$ cat src/rtl/div_pkg.sv
// Shared types and constants for the 16/8 sequential restoring divider.
package div_pkg;

  localparam int DW = 16;
  localparam int VW = 8;

  localparam logic [2:0] CNT_LAST = 3'd7;

  typedef enum logic [2:0] {
    S_IDLE = 3'b000,
    S_CALC = 3'b001,
    S_DONE = 3'b010,
    S_ERR  = 3'b011
  } state_e;

endpackage

$ cat src/rtl/div_step.sv
// One combinational restoring-division step: shift in a dividend bit, trial-subtract the divisor.
module div_step
  import div_pkg::*;
(
  input  logic [VW-1:0] pr,
  input  logic          din,
  input  logic [VW-1:0] dv,
  output logic [VW-1:0] pr_nxt,
  output logic          qbit
);

  logic [VW:0] t;

  assign t    = {pr, din};
  assign qbit = (t >= {1'b0, dv});
  // Result is always < dv, so it fits back into VW bits in both branches.
  assign pr_nxt = qbit ? VW'(t - {1'b0, dv}) : t[VW-1:0];

endmodule

$ cat src/rtl/seq_div_16x8.sv
// Sequential 16/8 restoring divider, one quotient bit per clock, start/done handshake.
// Optional DIV_STATE_OUT_EN exposes the state register on state_out.
module seq_div_16x8
  import div_pkg::*;
#(
  parameter int DW = div_pkg::DW,
  parameter int VW = div_pkg::VW
) (
  input  logic          clk,
  input  logic          reset_a_n,
  input  logic          start,
  input  logic [DW-1:0] dividend,
  input  logic [VW-1:0] divisor,
  output logic [VW-1:0] quotient,
  output logic [VW-1:0] remainder,
  output logic          done,
  output logic          busy,
  output logic          err
`ifdef DIV_STATE_OUT_EN
  ,output logic [2:0]   state_out
`endif
);

  state_e        state;
  logic [2:0]    cnt;
  logic [VW-1:0] dvsr;
  // Partial remainder kept as VW bits: the invariant pr < divisor keeps its 9th bit zero.
  logic [VW-1:0] pr;
  logic [VW-1:0] sr;
  logic [VW-1:0] pr_nxt;
  logic          qbit;
  logic          ovf;

  assign ovf = (divisor == '0) || (dividend[DW-1:VW] >= divisor);

  div_step u_step (
    .pr     (pr),
    .din    (sr[VW-1]),
    .dv     (dvsr),
    .pr_nxt (pr_nxt),
    .qbit   (qbit)
  );

  always_ff @(posedge clk or negedge reset_a_n) begin
    if (!reset_a_n) begin
      state     <= S_IDLE;
      cnt       <= '0;
      dvsr      <= '0;
      pr        <= '0;
      sr        <= '0;
      quotient  <= '0;
      remainder <= '0;
      done      <= 1'b0;
      busy      <= 1'b0;
      err       <= 1'b0;
    end else begin
      done <= 1'b0;
      case (state)
        S_IDLE, S_DONE, S_ERR: begin
          if (start) begin
            if (ovf) begin
              state <= S_ERR;
              busy  <= 1'b0;
              err   <= 1'b1;
            end else begin
              state <= S_CALC;
              busy  <= 1'b1;
              err   <= 1'b0;
              dvsr  <= divisor;
              pr    <= dividend[DW-1:VW];
              sr    <= dividend[VW-1:0];
              cnt   <= '0;
            end
          end else if (state == S_DONE) begin
            state <= S_IDLE;
          end
        end
        S_CALC: begin
          if (start) begin
            // Abort: partial results are dropped, published outputs untouched.
            state <= S_ERR;
            busy  <= 1'b0;
            err   <= 1'b1;
          end else begin
            pr  <= pr_nxt;
            sr  <= {sr[VW-2:0], qbit};
            cnt <= cnt + 3'd1;
            if (cnt == CNT_LAST) begin
              state     <= S_DONE;
              busy      <= 1'b0;
              done      <= 1'b1;
              quotient  <= {sr[VW-2:0], qbit};
              remainder <= pr_nxt;
            end
          end
        end
        default: begin
          state <= S_ERR;
          busy  <= 1'b0;
          err   <= 1'b1;
        end
      endcase
    end
  end

`ifdef DIV_STATE_OUT_EN
  assign state_out = state;
`endif

endmodule

$ cat config.mk
export PLATFORM = asap7
export DESIGN_NAME = seq_div_16x8
export DESIGN_NICKNAME = d
export VERILOG_FILES = /design/src/rtl/div_pkg.sv /design/src/rtl/div_step.sv /design/src/rtl/seq_div_16x8.sv
export SDC_FILE = /design/constraint.sdc
export NUM_CORES = 1
export LEC_CHECK = 0
export ABC_AREA = 1
export BUFFER_PORTS_ARGS = -buffer_cell BUFx2_ASAP7_75t_R
export CORE_MARGIN = 0.5
export CORE_UTILIZATION = 50
export CORNER = WC
export CTS_CLUSTER_SIZE = 28
export DETAILED_ROUTE_END_ITERATION = 12
export HOLD_SLACK_MARGIN = 6.0
export MAX_ROUTING_LAYER = M5
export PLACE_DENSITY = 0.74
export RECOVER_POWER = 100
export SYNTH_ARGS = -nofsm -noshare
export SYNTH_HDL_FRONTEND = slang
export SYNTH_HIERARCHICAL = 1
export SYNTH_MINIMUM_KEEP_SIZE = 0
export SYNTH_SLANG_ARGS = --single-unit
$ cat constraint.sdc
# times in ps, capacitances in fF
create_clock -name clk -period 550 [get_ports clk]
set_input_delay 27.5 -clock clk [delete_from_list [all_inputs] [get_ports clk]]
set_output_delay 27.5 -clock clk [all_outputs]
set_load 2 [all_outputs]
==> results of run 1 <==
==> final cells by class <==
type / instances / share of cell area [%]
flip-flops and latches: 48 / 26.6
repair buffers: 126 / 13.9
tie cells: 48 / 3.07
well taps: 78 / 3.33
multi-input cells: 277 / 46.5
inverters: 85 / 5.85
clock inverters: 2 / 0.213
clock buffers: 5 / 0.533
==> cells in the mapped netlist (all sizes together) (2+ instances only) <==
cell type   n
INV        85
NAND2      54
DFFASRHQN  48
OAI21      48
NOR2       45
AO21       38
NAND3      20
BUF        19
AND3       18
XOR2       17
AOI21      12
AOI22       5
OAI22       5
XNOR2       5
NOR3        3
OA21        2
OR3         2
==> logic make-up (layout without fill, tap and decap cells) <==
logic type | after synthesis | in the layout
simple gates | 144 | 144
compound gates | 110 | 110
buf+inv | 104 | 218
flops | 48 | 48
xor+xnor | 22 | 22
fa+ha+maj | 1 | 1
other cells | 1 | 48
==> registers in the layout (all words and copies together) (netlist names) <==
| signal | flops |
|---|---|
| dvsr | 8 |
| done | 1 |
| remainder | 8 |
| busy | 1 |
| quotient | 8 |
| sr | 8 |
| state | 2 |
| cnt | 3 |
| err | 1 |
| pr | 8 |
==> repair_timing <==
action,in CTS,in global routing
resized for setup,0,9
setup endpoints to repair,9,8
pin swaps,1,6
hold buffers,37,6
setup buffers,2,12
hold endpoints to repair,57,6
==> critical path: stages (launching register included) <==
cell         delay, ps
DFFASRHQNx1        107
INVx2               28
XOR2x2              64
NOR2x2              27
NAND2x2             26
NOR3x2              27
NOR2x2              24
BUFx6f              37
NAND2x1             21
OAI21x1             17
AND3x1              39
AO21x1              29
OAI21x1             23
NAND2x2             26
==> stage by stage <==
stage / std cells / power [mW] / utilization, % / hold WS, ps / setup WS, ps
final: 669 / 0.533 / 61.6 / 13.1 / 20.6
after global routing: 669 / 0.557 / 61.6 / 6.89 / 2.79
after CTS: 651 / 0.521 / 60.6 / 8.14 / 4.59
after detailed placement: 605 / 0.476 / 57.4 / 76.3 / -13.7
after global placement: 605 / 0.471 / 57.4 / 75.2 / -6.93
after floorplan: 477 / 0.434 / - / -0.748 / 11.5
==> routing by layer <==
layer / vias up / share of wire [%] / wire (um)
M7: - / 0 / 0
M6: 0 / 0 / 0
M5: 0 / 1.8 / 19
M4: 25 / 7.9 / 82
M3: 178 / 53 / 547
M2: 2139 / 37 / 388
M1: 1616 / - / -
==> power by group through the flow <==
stage / combinational, mW / clock, mW / sequential (mW)
6_report: 0.376 / 0.0346 / 0.123
3_3_place_gp: 0.346 / 0 / 0.124
3_5_place_dp: 0.351 / 0 / 0.125
5_1_grt: 0.394 / 0.0378 / 0.124
4_1_cts: 0.363 / 0.0355 / 0.122
2_1_floorplan: 0.311 / 0 / 0.123
==> how the worst min path moves through the flow <==
stage | from | endpoint | slack [ps] | depth (start not counted)
floorplan | reset_a_n | busy | -0.7 | 0
global placement | divisor[3] | dvsr[3] | 75 | 3
detailed placement | divisor[3] | dvsr[3] | 76 | 3
CTS | dividend[2] | sr[2] | 8 | 5
global route | dividend[15] | pr[7] | 7 | 4
finish | dividend[15] | pr[7] | 13 | 4
==> impl_metrics.py, run 1 <==
metrics = {
    "run": {
        "max_cap_violations": 0,
    },
    "sta": {
        "min_period_ps": 529,
        "rsz0062_at_grt": "false",
        "setup_tns_ps": 0,
        "setup_viol": 0,
        "post-route-period-util_pct": 96.3,
        "skew_ps": 9.99,
        "tightest_slew_ps": 214,
        "maxSlewHeadroom_pct": 33.1,
        "fmax_mhz": 1890,
        "finalMaxSlewViolations": 0,
        "hold_violations": 0,
    },
    "yosys": {
        "synth_top_area_cell": "DFFASRHQNx1",
        "synth.top_cell.area_share_pct": 32.3,
        "mappedNetlistArea_um2": 56.4,
        "netlist_instances": 430,
        "synthDistinctLibCells": 32,
        "synthFlopType": "DFFASRHQNx1",
        "synth-compound-area-share_pct": 21.2,
        "synth_comb_area_leader": "simple AND/OR/NAND/NOR gates",
        "yosys.area_share.adder_pct": 0.362,
        "ys_seq_elements": 48,
        "synth_xor_area_share_pct": 6.28,
        "synthTopCellsByArea": "DFFASRHQNx1 32%, OAI21x1 9.9%, NOR2x1 6.2%, INVx1 6.1%, AO21x1 5.9%",
        "synthSimpleGateAreaFrac_pct": 28.9,
        "avgSynthCellArea_um2": 0.131,
        "ys_seq_area_share_pct": 32.3,
        "synth-async-reset-ratio_pct": 100,
        "ys_warn_count": 33,
    },
    "worst_hold_path": {
        "hold_class": "input port to flop",
    },
    "layout": {
        "area_delta_synth_final_pct": 21.1,
        "multi_input_area_um2": 31.8,
        "seqCellArea_um2": 18.2,
        "stdcell_area_um2": 68.3,
        "nFillCells": 621,
        "final_cell_mix": "125 x BUFx2, 70 x INVx1, 48 x OAI21x1, 48 x DFFASRHQNx1, 48 x TIEHIx1",
        "layout_commonest_cell": "BUFx2",
        "final_nets": 619,
        "drive_gt1_share_pct": 33.8,
        "diodes": 0,
    },
    "route": {
        "dr_total_vias": 3958,
        "routedWlPerCell_um": 1.55,
        "drc": 0,
        "routed_via_density": 5.92,
        "drtIter0Drc": 71,
        "wirelength_um": 1040,
        "first_pass_iters": 2,
        "postRouteAntennaNets": 0,
    },
    "floorplanning": {
        "die_height_um": 11.6,
        "io_pins": 46,
        "dieArea_um2": 135,
        "core_um2": 111,
        "rows": 39,
        "die_w_um": 11.6,
        "start_util_pct": 50.9,
    },
    "worst_setup_path": {
        "timing.rr.end": "pr[6]",
        "start_kind": "flop",
        "setup.worst_path.start": "dvsr[4]",
        "crit_type": "flop to flop",
        "endpoint": "pr[6]",
        "worstPathArrival_ps": 586,
        "rrSetupSlack_ps": 21,
        "endpoint_kind": "flop",
        "regToRegStartpoint": "dvsr[4]",
        "worstPathRequired_ps": 607,
        "r2r_cells": 13,
        "worstPathMaxFanout": 8,
    },
    "place": {
        "place_area_um2": 63.6,
        "port_buffers": 45,
        "dp_hpwl_um": 759,
        "routabilityCongestion": 0.620,
    },
    "pwr": {
        "cellPowerDensity_nw_per_um2": 7800,
        "p_leak_nw": 627,
        "power.share.clock_pct": 6.5,
        "ir_worst_vdd_v": 0.00330,
        "pwr-share-comb_pct": 70.5,
        "netSwitchingFraction_pct": 46.3,
        "internal-power_uw": 286,
        "power_switching_uw": 247,
        "sequentialPowerShare_pct": 23.1,
    },
    "global_routing": {
        "grt_pass1_vias": 3738,
        "grt_max_degree": 34,
        "busiest_layer": "M2",
        "gr-usage-m3_pct": 20.9,
        "grtUsagem2_pct": 23.2,
        "grt_use_total_pct": 12.9,
        "use_m4_pct": 2.10,
        "grt_first_pass_wirelength_um": 1730,
        "overflow": 0,
    },
    "clock_network": {
        "cts_buffers": 5,
        "cts_root_buf": "BUFx2",
        "cts.sinks": 48,
        "cts_tree": "built",
        "cts.path.max_buffers": 2,
        "path_clk_slew_ps": 69,
        "clk_latency_ps": 86,
        "ctsHtreeMaxLevel": 2,
    },
    "run_status": {
        "status": "finished, final reports clean",
    },
}
Power figures use the tool's default switching activity.
==> run 2: changes to the inputs <==
- BUFFER_PORTS_ARGS: -buffer_cell BUFx2_ASAP7_75t_R -> -buffer_cell BUFx4_ASAP7_75t_R
- REMOVE_ABC_BUFFERS: unset -> 1
- SKIP_CTS_REPAIR_TIMING: unset -> 1
==> run 2 against run 1 <==
Compared with the run above:
- the flow now finishes with violations (max-slew violations)
- largest cell class unchanged
- largest power group unchanged
- global-route usage shrank 0.36 points
- critical path type unchanged
- sequential share of layout area shrank 0.73 points
- clock-buffer cell count did not move
- combinational power rose by 3%
- register-to-register slack lost 6 ps
- via count grew 1.9%
- wire length barely moved
- final cell count up 0.60%
- final area increased by 2.8%
- utilization increased by 1.7 points
- critical endpoint is now sr[0]
- critical path depth unchanged
- worst setup slack got worse by 5.8 ps
==> impl_metrics.py, run 2 (synthesized netlist as in run 1, its figures left out) <==
metrics = {
    "sta": {
        "tightest_slew_ps": 322,
        "timing.final.ws_setup_ps": 14.8,
        "fmax_mhz": 1870,
        "min_period_ps": 535,
        "rsz0062_at_grt": "true",
        "finalMaxSlewViolations": 49,
        "skew_ps": 10.9,
        "setup_viol": 0,
        "hold_violations": 0,
        "maxSlewHeadroom_pct": -0.715,
        "post-route-period-util_pct": 97.3,
    },
    "floorplanning": {
        "dieArea_um2": 135,
        "die_w_um": 11.6,
        "start_util_pct": 50.9,
        "rows": 39,
        "die_height_um": 11.6,
        "core_um2": 111,
        "io_pins": 46,
    },
    "worst_setup_path": {
        "start_kind": "flop",
        "worstPathRequired_ps": 612,
        "slowest_stage": "DFFASRHQNx1",
        "rrSetupSlack_ps": 15,
        "critical_path.cell_chain": "INVx2, XOR2x2, NOR2x2, AOI21x1, OAI21x1, NOR2x2, BUFx6f, INVx2, BUFx2, AND3x1, AO21x1, OAI21x1, NAND2x2",
        "worstPathMaxFanout": 7,
        "timing.rr.end": "sr[0]",
        "critPathTopFamily": "simple AND/OR/NAND/NOR gates",
        "crit_type": "flop to flop",
        "regToRegStartpoint": "dvsr[4]",
        "endpoint_kind": "flop",
        "r2r_cells": 13,
        "slowest_delay_ps": 116,
        "worstPathArrival_ps": 598,
        "path_buf_inv": 4,
    },
    "global_routing": {
        "grt_max_degree": 49,
        "grt_pass1_vias": 3793,
        "grt_use_total_pct": 12.5,
        "grt_first_pass_wirelength_um": 1690,
        "overflow": 0,
    },
    "route": {
        "postRouteAntennaNets": 0,
        "drc": 0,
        "m2Wirelength_um": 418,
        "drtIter0Drc": 46,
        "dr_wl_m4_um": 81,
        "dr_total_vias": 4032,
        "first_pass_iters": 4,
        "routedWlPerCell_um": 1.54,
        "routed_via_density": 5.99,
        "wl_m3_um": 516,
        "wirelength_um": 1040,
    },
    "clock_network": {
        "cts_buffers": 5,
        "path_clk_slew_ps": 79,
        "cts_root_buf": "BUFx2",
        "clk_latency_ps": 91,
        "cts_tree": "built",
        "cts.path.max_buffers": 2,
        "ctsHtreeMaxLevel": 2,
        "cts.sinks": 48,
    },
    "layout": {
        "final_cell_mix": "82 x BUFx2, 72 x INVx1, 48 x OAI21x1, 48 x DFFASRHQNx1, 48 x TIEHIx1",
        "drive_gt1_share_pct": 34.5,
        "layout_commonest_cell": "BUFx2",
        "area_delta_synth_final_pct": 24.6,
        "diodes": 0,
        "stdcell_area_um2": 70.3,
        "fin_util_pct": 63.4,
        "nFillCells": 577,
        "final_nets": 622,
    },
    "run": {
        "max_cap_violations": 0,
    },
    "pwr": {
        "ir_worst_vdd_v": 0.00371,
        "p_leak_nw": 674,
        "cellPowerDensity_nw_per_um2": 7850,
    },
    "run_status": {
        "failed_checks": "max-slew violations",
        "status": "complete, but fails checks",
    },
    "place": {
        "dp_hpwl_um": 775,
        "routabilityCongestion": 0.606,
        "dpl_worst_slack_ps": -2.91,
        "place_area_um2": 66.1,
        "port_buffers": 45,
    },
    "worst_hold_path": {
        "hold_class": "input port to flop",
        "worstHoldStart": "dividend[6]",
        "holdPathStages": 5,
        "min_to": "sr[6]",
    },
}
[run 2: cell count changes in the layout (fill, tap and decap cells not counted), moves of 2 or more]
cell	before	now
BUFx2	125	82
INVx1	70	72
INVx2	13	11
BUFx3	2	4
INVx5	0	2
BUFx4	0	45
[run 2: metal layers]
metal	share of wire, %	vias up	track usage (%)
M1	-	1620	-
M2	40	2209	23.6
M3	50	177	19.4
M4	7.8	26	1.98
M5	2.1	0	2.14
M6	0	0	-
M7	0	-	-
[run 2: per-stage QoR]
| stage | power (mW) | hold slack (ps) | std cells | TNS, ps |
|---|---|---|---|---|
| 6_report | 0.552 | 17.1 | 673 | 0 |
| 3_3_place_gp | 0.492 | 73.8 | 621 | 0 |
| 3_5_place_dp | 0.497 | 74.9 | 621 | -2.91 |
| 4_1_cts | 0.536 | -40.5 | 629 | -95.1 |
| 5_1_grt | 0.575 | 6.22 | 673 | -4.16 |
| 2_1_floorplan | 0.419 | -0.748 | 458 | 0 |
[run 2: worst min-delay path, cell delays in order]
cell,delay (ps)
BUFx2,23
BUFx4,37
AO21x1,33
OAI21x1,13
NAND2x2,11
[run 2: final cells by class]
| type | instances | area [um2] | area share, % |
|---|---|---|---|
| clock buffers | 5 | 0.365 | 0.519 |
| multi-input cells | 277 | 32.1 | 45.7 |
| well taps | 78 | 2.27 | 3.24 |
| inverters | 85 | 3.97 | 5.64 |
| repair buffers | 129 | 11.0 | 15.6 |
| flip-flops and latches | 48 | 18.2 | 25.9 |
| clock inverters | 3 | 0.277 | 0.394 |
| tie cells | 48 | 2.10 | 2.99 |
[run 2: how the worst max path moves through the flow]
stage	to	startpoint	depth (start not counted)
final	sr[0]	dvsr[4]	13
after global routing	sr[0]	pr[3]	14
after CTS	sr[0]	pr[3]	13
after detailed placement	sr[0]	pr[3]	13
after global placement	pr[7]	dvsr[4]	12
after floorplan	pr[6]	sr[7]	13
[run 2: power breakdown]
| part | total [mW] | internal [mW] | switching (mW) |
|---|---|---|---|
| sequential | 0.123 | 0.110 | 0.0132 |
| clock | 0.0396 | 0.0103 | 0.0293 |
| combinational | 0.389 | 0.178 | 0.210 |
==> run 3: changes to the inputs <==
- CELL_PAD_IN_SITES_DETAIL_PLACEMENT: unset -> 0
- CELL_PAD_IN_SITES_GLOBAL_PLACEMENT: unset -> 1
- CORE_UTILIZATION: 50 -> 43
- PLACE_DENSITY: 0.74 -> 0.79
==> run 3 against run 2 <==
Compared with the run above:
- the run still ends with max-slew violations unresolved
- via count shrank 0.50%
- critical path depth is 1 lower
- flip-flop and latch count unchanged
- power grew 4.7%
- worst setup slack gained 2.2 ps
- final cell count decreased by 0.74%
- largest power group unchanged
==> impl_metrics.py, run 3 (synthesized netlist as in run 1, its figures left out) <==
metrics = {
    "worst_setup_path": {
        "worstPathMaxFanout": 5,
        "worstPathRequired_ps": 608,
        "rrSetupSlack_ps": 17,
        "regToRegStartpoint": "pr[3]",
        "start_kind": "flop",
        "worstPathArrival_ps": 591,
        "endpoint_kind": "flop",
        "crit_type": "flop to flop",
        "setup.worst_path.start": "pr[3]",
    },
    "sta": {
        "finalMaxSlewViolations": 49,
        "fmax_mhz": 1880,
        "min_period_ps": 533,
        "rsz0062_at_grt": "false",
        "maxSlewHeadroom_pct": -4.77,
        "whs_ps": 8.75,
        "post-route-period-util_pct": 96.9,
        "setup_viol": 0,
        "hold_violations": 0,
        "skew_ps": 5.49,
        "tightest_slew_ps": 335,
    },
    "route": {
        "routed_via_density": 6.01,
        "drc": 0,
        "postRouteAntennaNets": 0,
        "drtIter0Drc": 85,
        "dr_total_vias": 4012,
        "routedWlPerCell_um": 1.63,
        "wirelength_um": 1090,
        "first_pass_iters": 5,
    },
    "floorplanning": {
        "die_height_um": 12.5,
        "rows": 42,
        "die_w_um": 12.5,
        "io_pins": 46,
        "core_um2": 129,
        "start_util_pct": 43.7,
        "dieArea_um2": 155,
    },
    "clock_network": {
        "cts.sinks": 48,
        "cts.path.max_buffers": 2,
        "ctsHtreeMaxLevel": 2,
        "clk_latency_ps": 87,
        "cts_buffers": 5,
        "cts_root_buf": "BUFx4",
        "path_clk_slew_ps": 43,
        "cts_tree": "built",
    },
    "pwr": {
        "cellPowerDensity_nw_per_um2": 8290,
        "ir_worst_vdd_v": 0.00226,
        "power_uw": 577,
        "p_leak_nw": 661,
    },
    "place": {
        "place_area_um2": 66.3,
        "dp_hpwl_um": 800,
        "placed_cells": 627,
        "routabilityCongestion": 0.611,
        "port_buffers": 45,
    },
    "layout": {
        "multi_input_area_um2": 32.1,
        "area_delta_synth_final_pct": 23.5,
        "stdcell_area_um2": 69.7,
        "final_cell_mix": "72 x INVx1, 65 x BUFx2, 50 x BUFx4",
        "final_cells": 668,
        "nFillCells": 732,
        "layout_commonest_cell": "INVx1",
        "final_nets": 611,
        "drive_gt1_share_pct": 32.9,
        "seqCellArea_um2": 18.2,
        "diodes": 0,
    },
    "worst_hold_path": {
        "hold_class": "input port to flop",
        "worstHoldStart": "dividend[13]",
    },
    "run_status": {
        "status": "complete, but fails checks",
        "failed_checks": "max-slew violations",
    },
    "global_routing": {
        "grt_pass1_vias": 3801,
        "grt_use_total_pct": 11.8,
        "overflow": 0,
        "grt_max_degree": 49,
        "grt_first_pass_wirelength_um": 1760,
    },
    "run": {
        "max_cap_violations": 0,
    },
}
==> run 3: per-layer routing <==
layer	vias to the layer above	global-route usage (%)	routed length, um
M1	1599	-	-
M2	2212	21.3	427
M3	170	18.8	568
M4	31	1.76	67
M5	0	2.26	24
M6	0	-	0
M7	-	-	0
==> run 3: where the power goes <==
group	total, mW	internal [mW]	switching, mW
registers	0.123	0.110	0.0132
clock network	0.0473	0.0192	0.0281
logic	0.407	0.190	0.216
total	0.577	0.319	0.257
==> run 3: path summary, 6_finish.rpt <==
path / endpoint / cells past startpoint
worst max-delay path: pr[4] / 12
worst min-delay path: pr[5] / 4
worst max register to register: pr[4] / 12
worst min register to register: state[1] / 2
max in group asynchronous: state[0] / 4
min in group asynchronous: done / 4
==> run 3: cell type report <==
| cell class | count | area share, % |
|---|---|---|
| Timing Repair Buffer | 117 | 14.4 |
| Clock inverter | 2 | 0.251 |
| Clock buffer | 6 | 0.983 |
| Inverter | 85 | 5.69 |
| Tie cell | 48 | 3.01 |
| Tap cell | 84 | 3.51 |
| Sequential cell | 48 | 26.1 |
| Multi-Input combinational cell | 278 | 46.0 |
==> run 3: worst max-delay path, stage by stage (launching register included) <==
cell and delay (ps):
DFFASRHQNx1 104, INVx2 34, XOR2x2 52, NOR2x2 26, AOI21x1 19, OAI21x1 46
NOR2x2 38, BUFx6f 35, OAI21x1 25, AND3x1 42, AO21x1 30, OAI21x1 23
NAND2x2 26
==> run 3: stage by stage <==
step	worst slack, ps	TNS (ps)	util (%)
floorplan	2.37	0	-
detailed placement	1.46	0	51.3
CTS	-6.97	-9.19	52.0
global route	1.15	0	53.9
finish	17.1	0	53.9
global placement	2.80	0	51.3
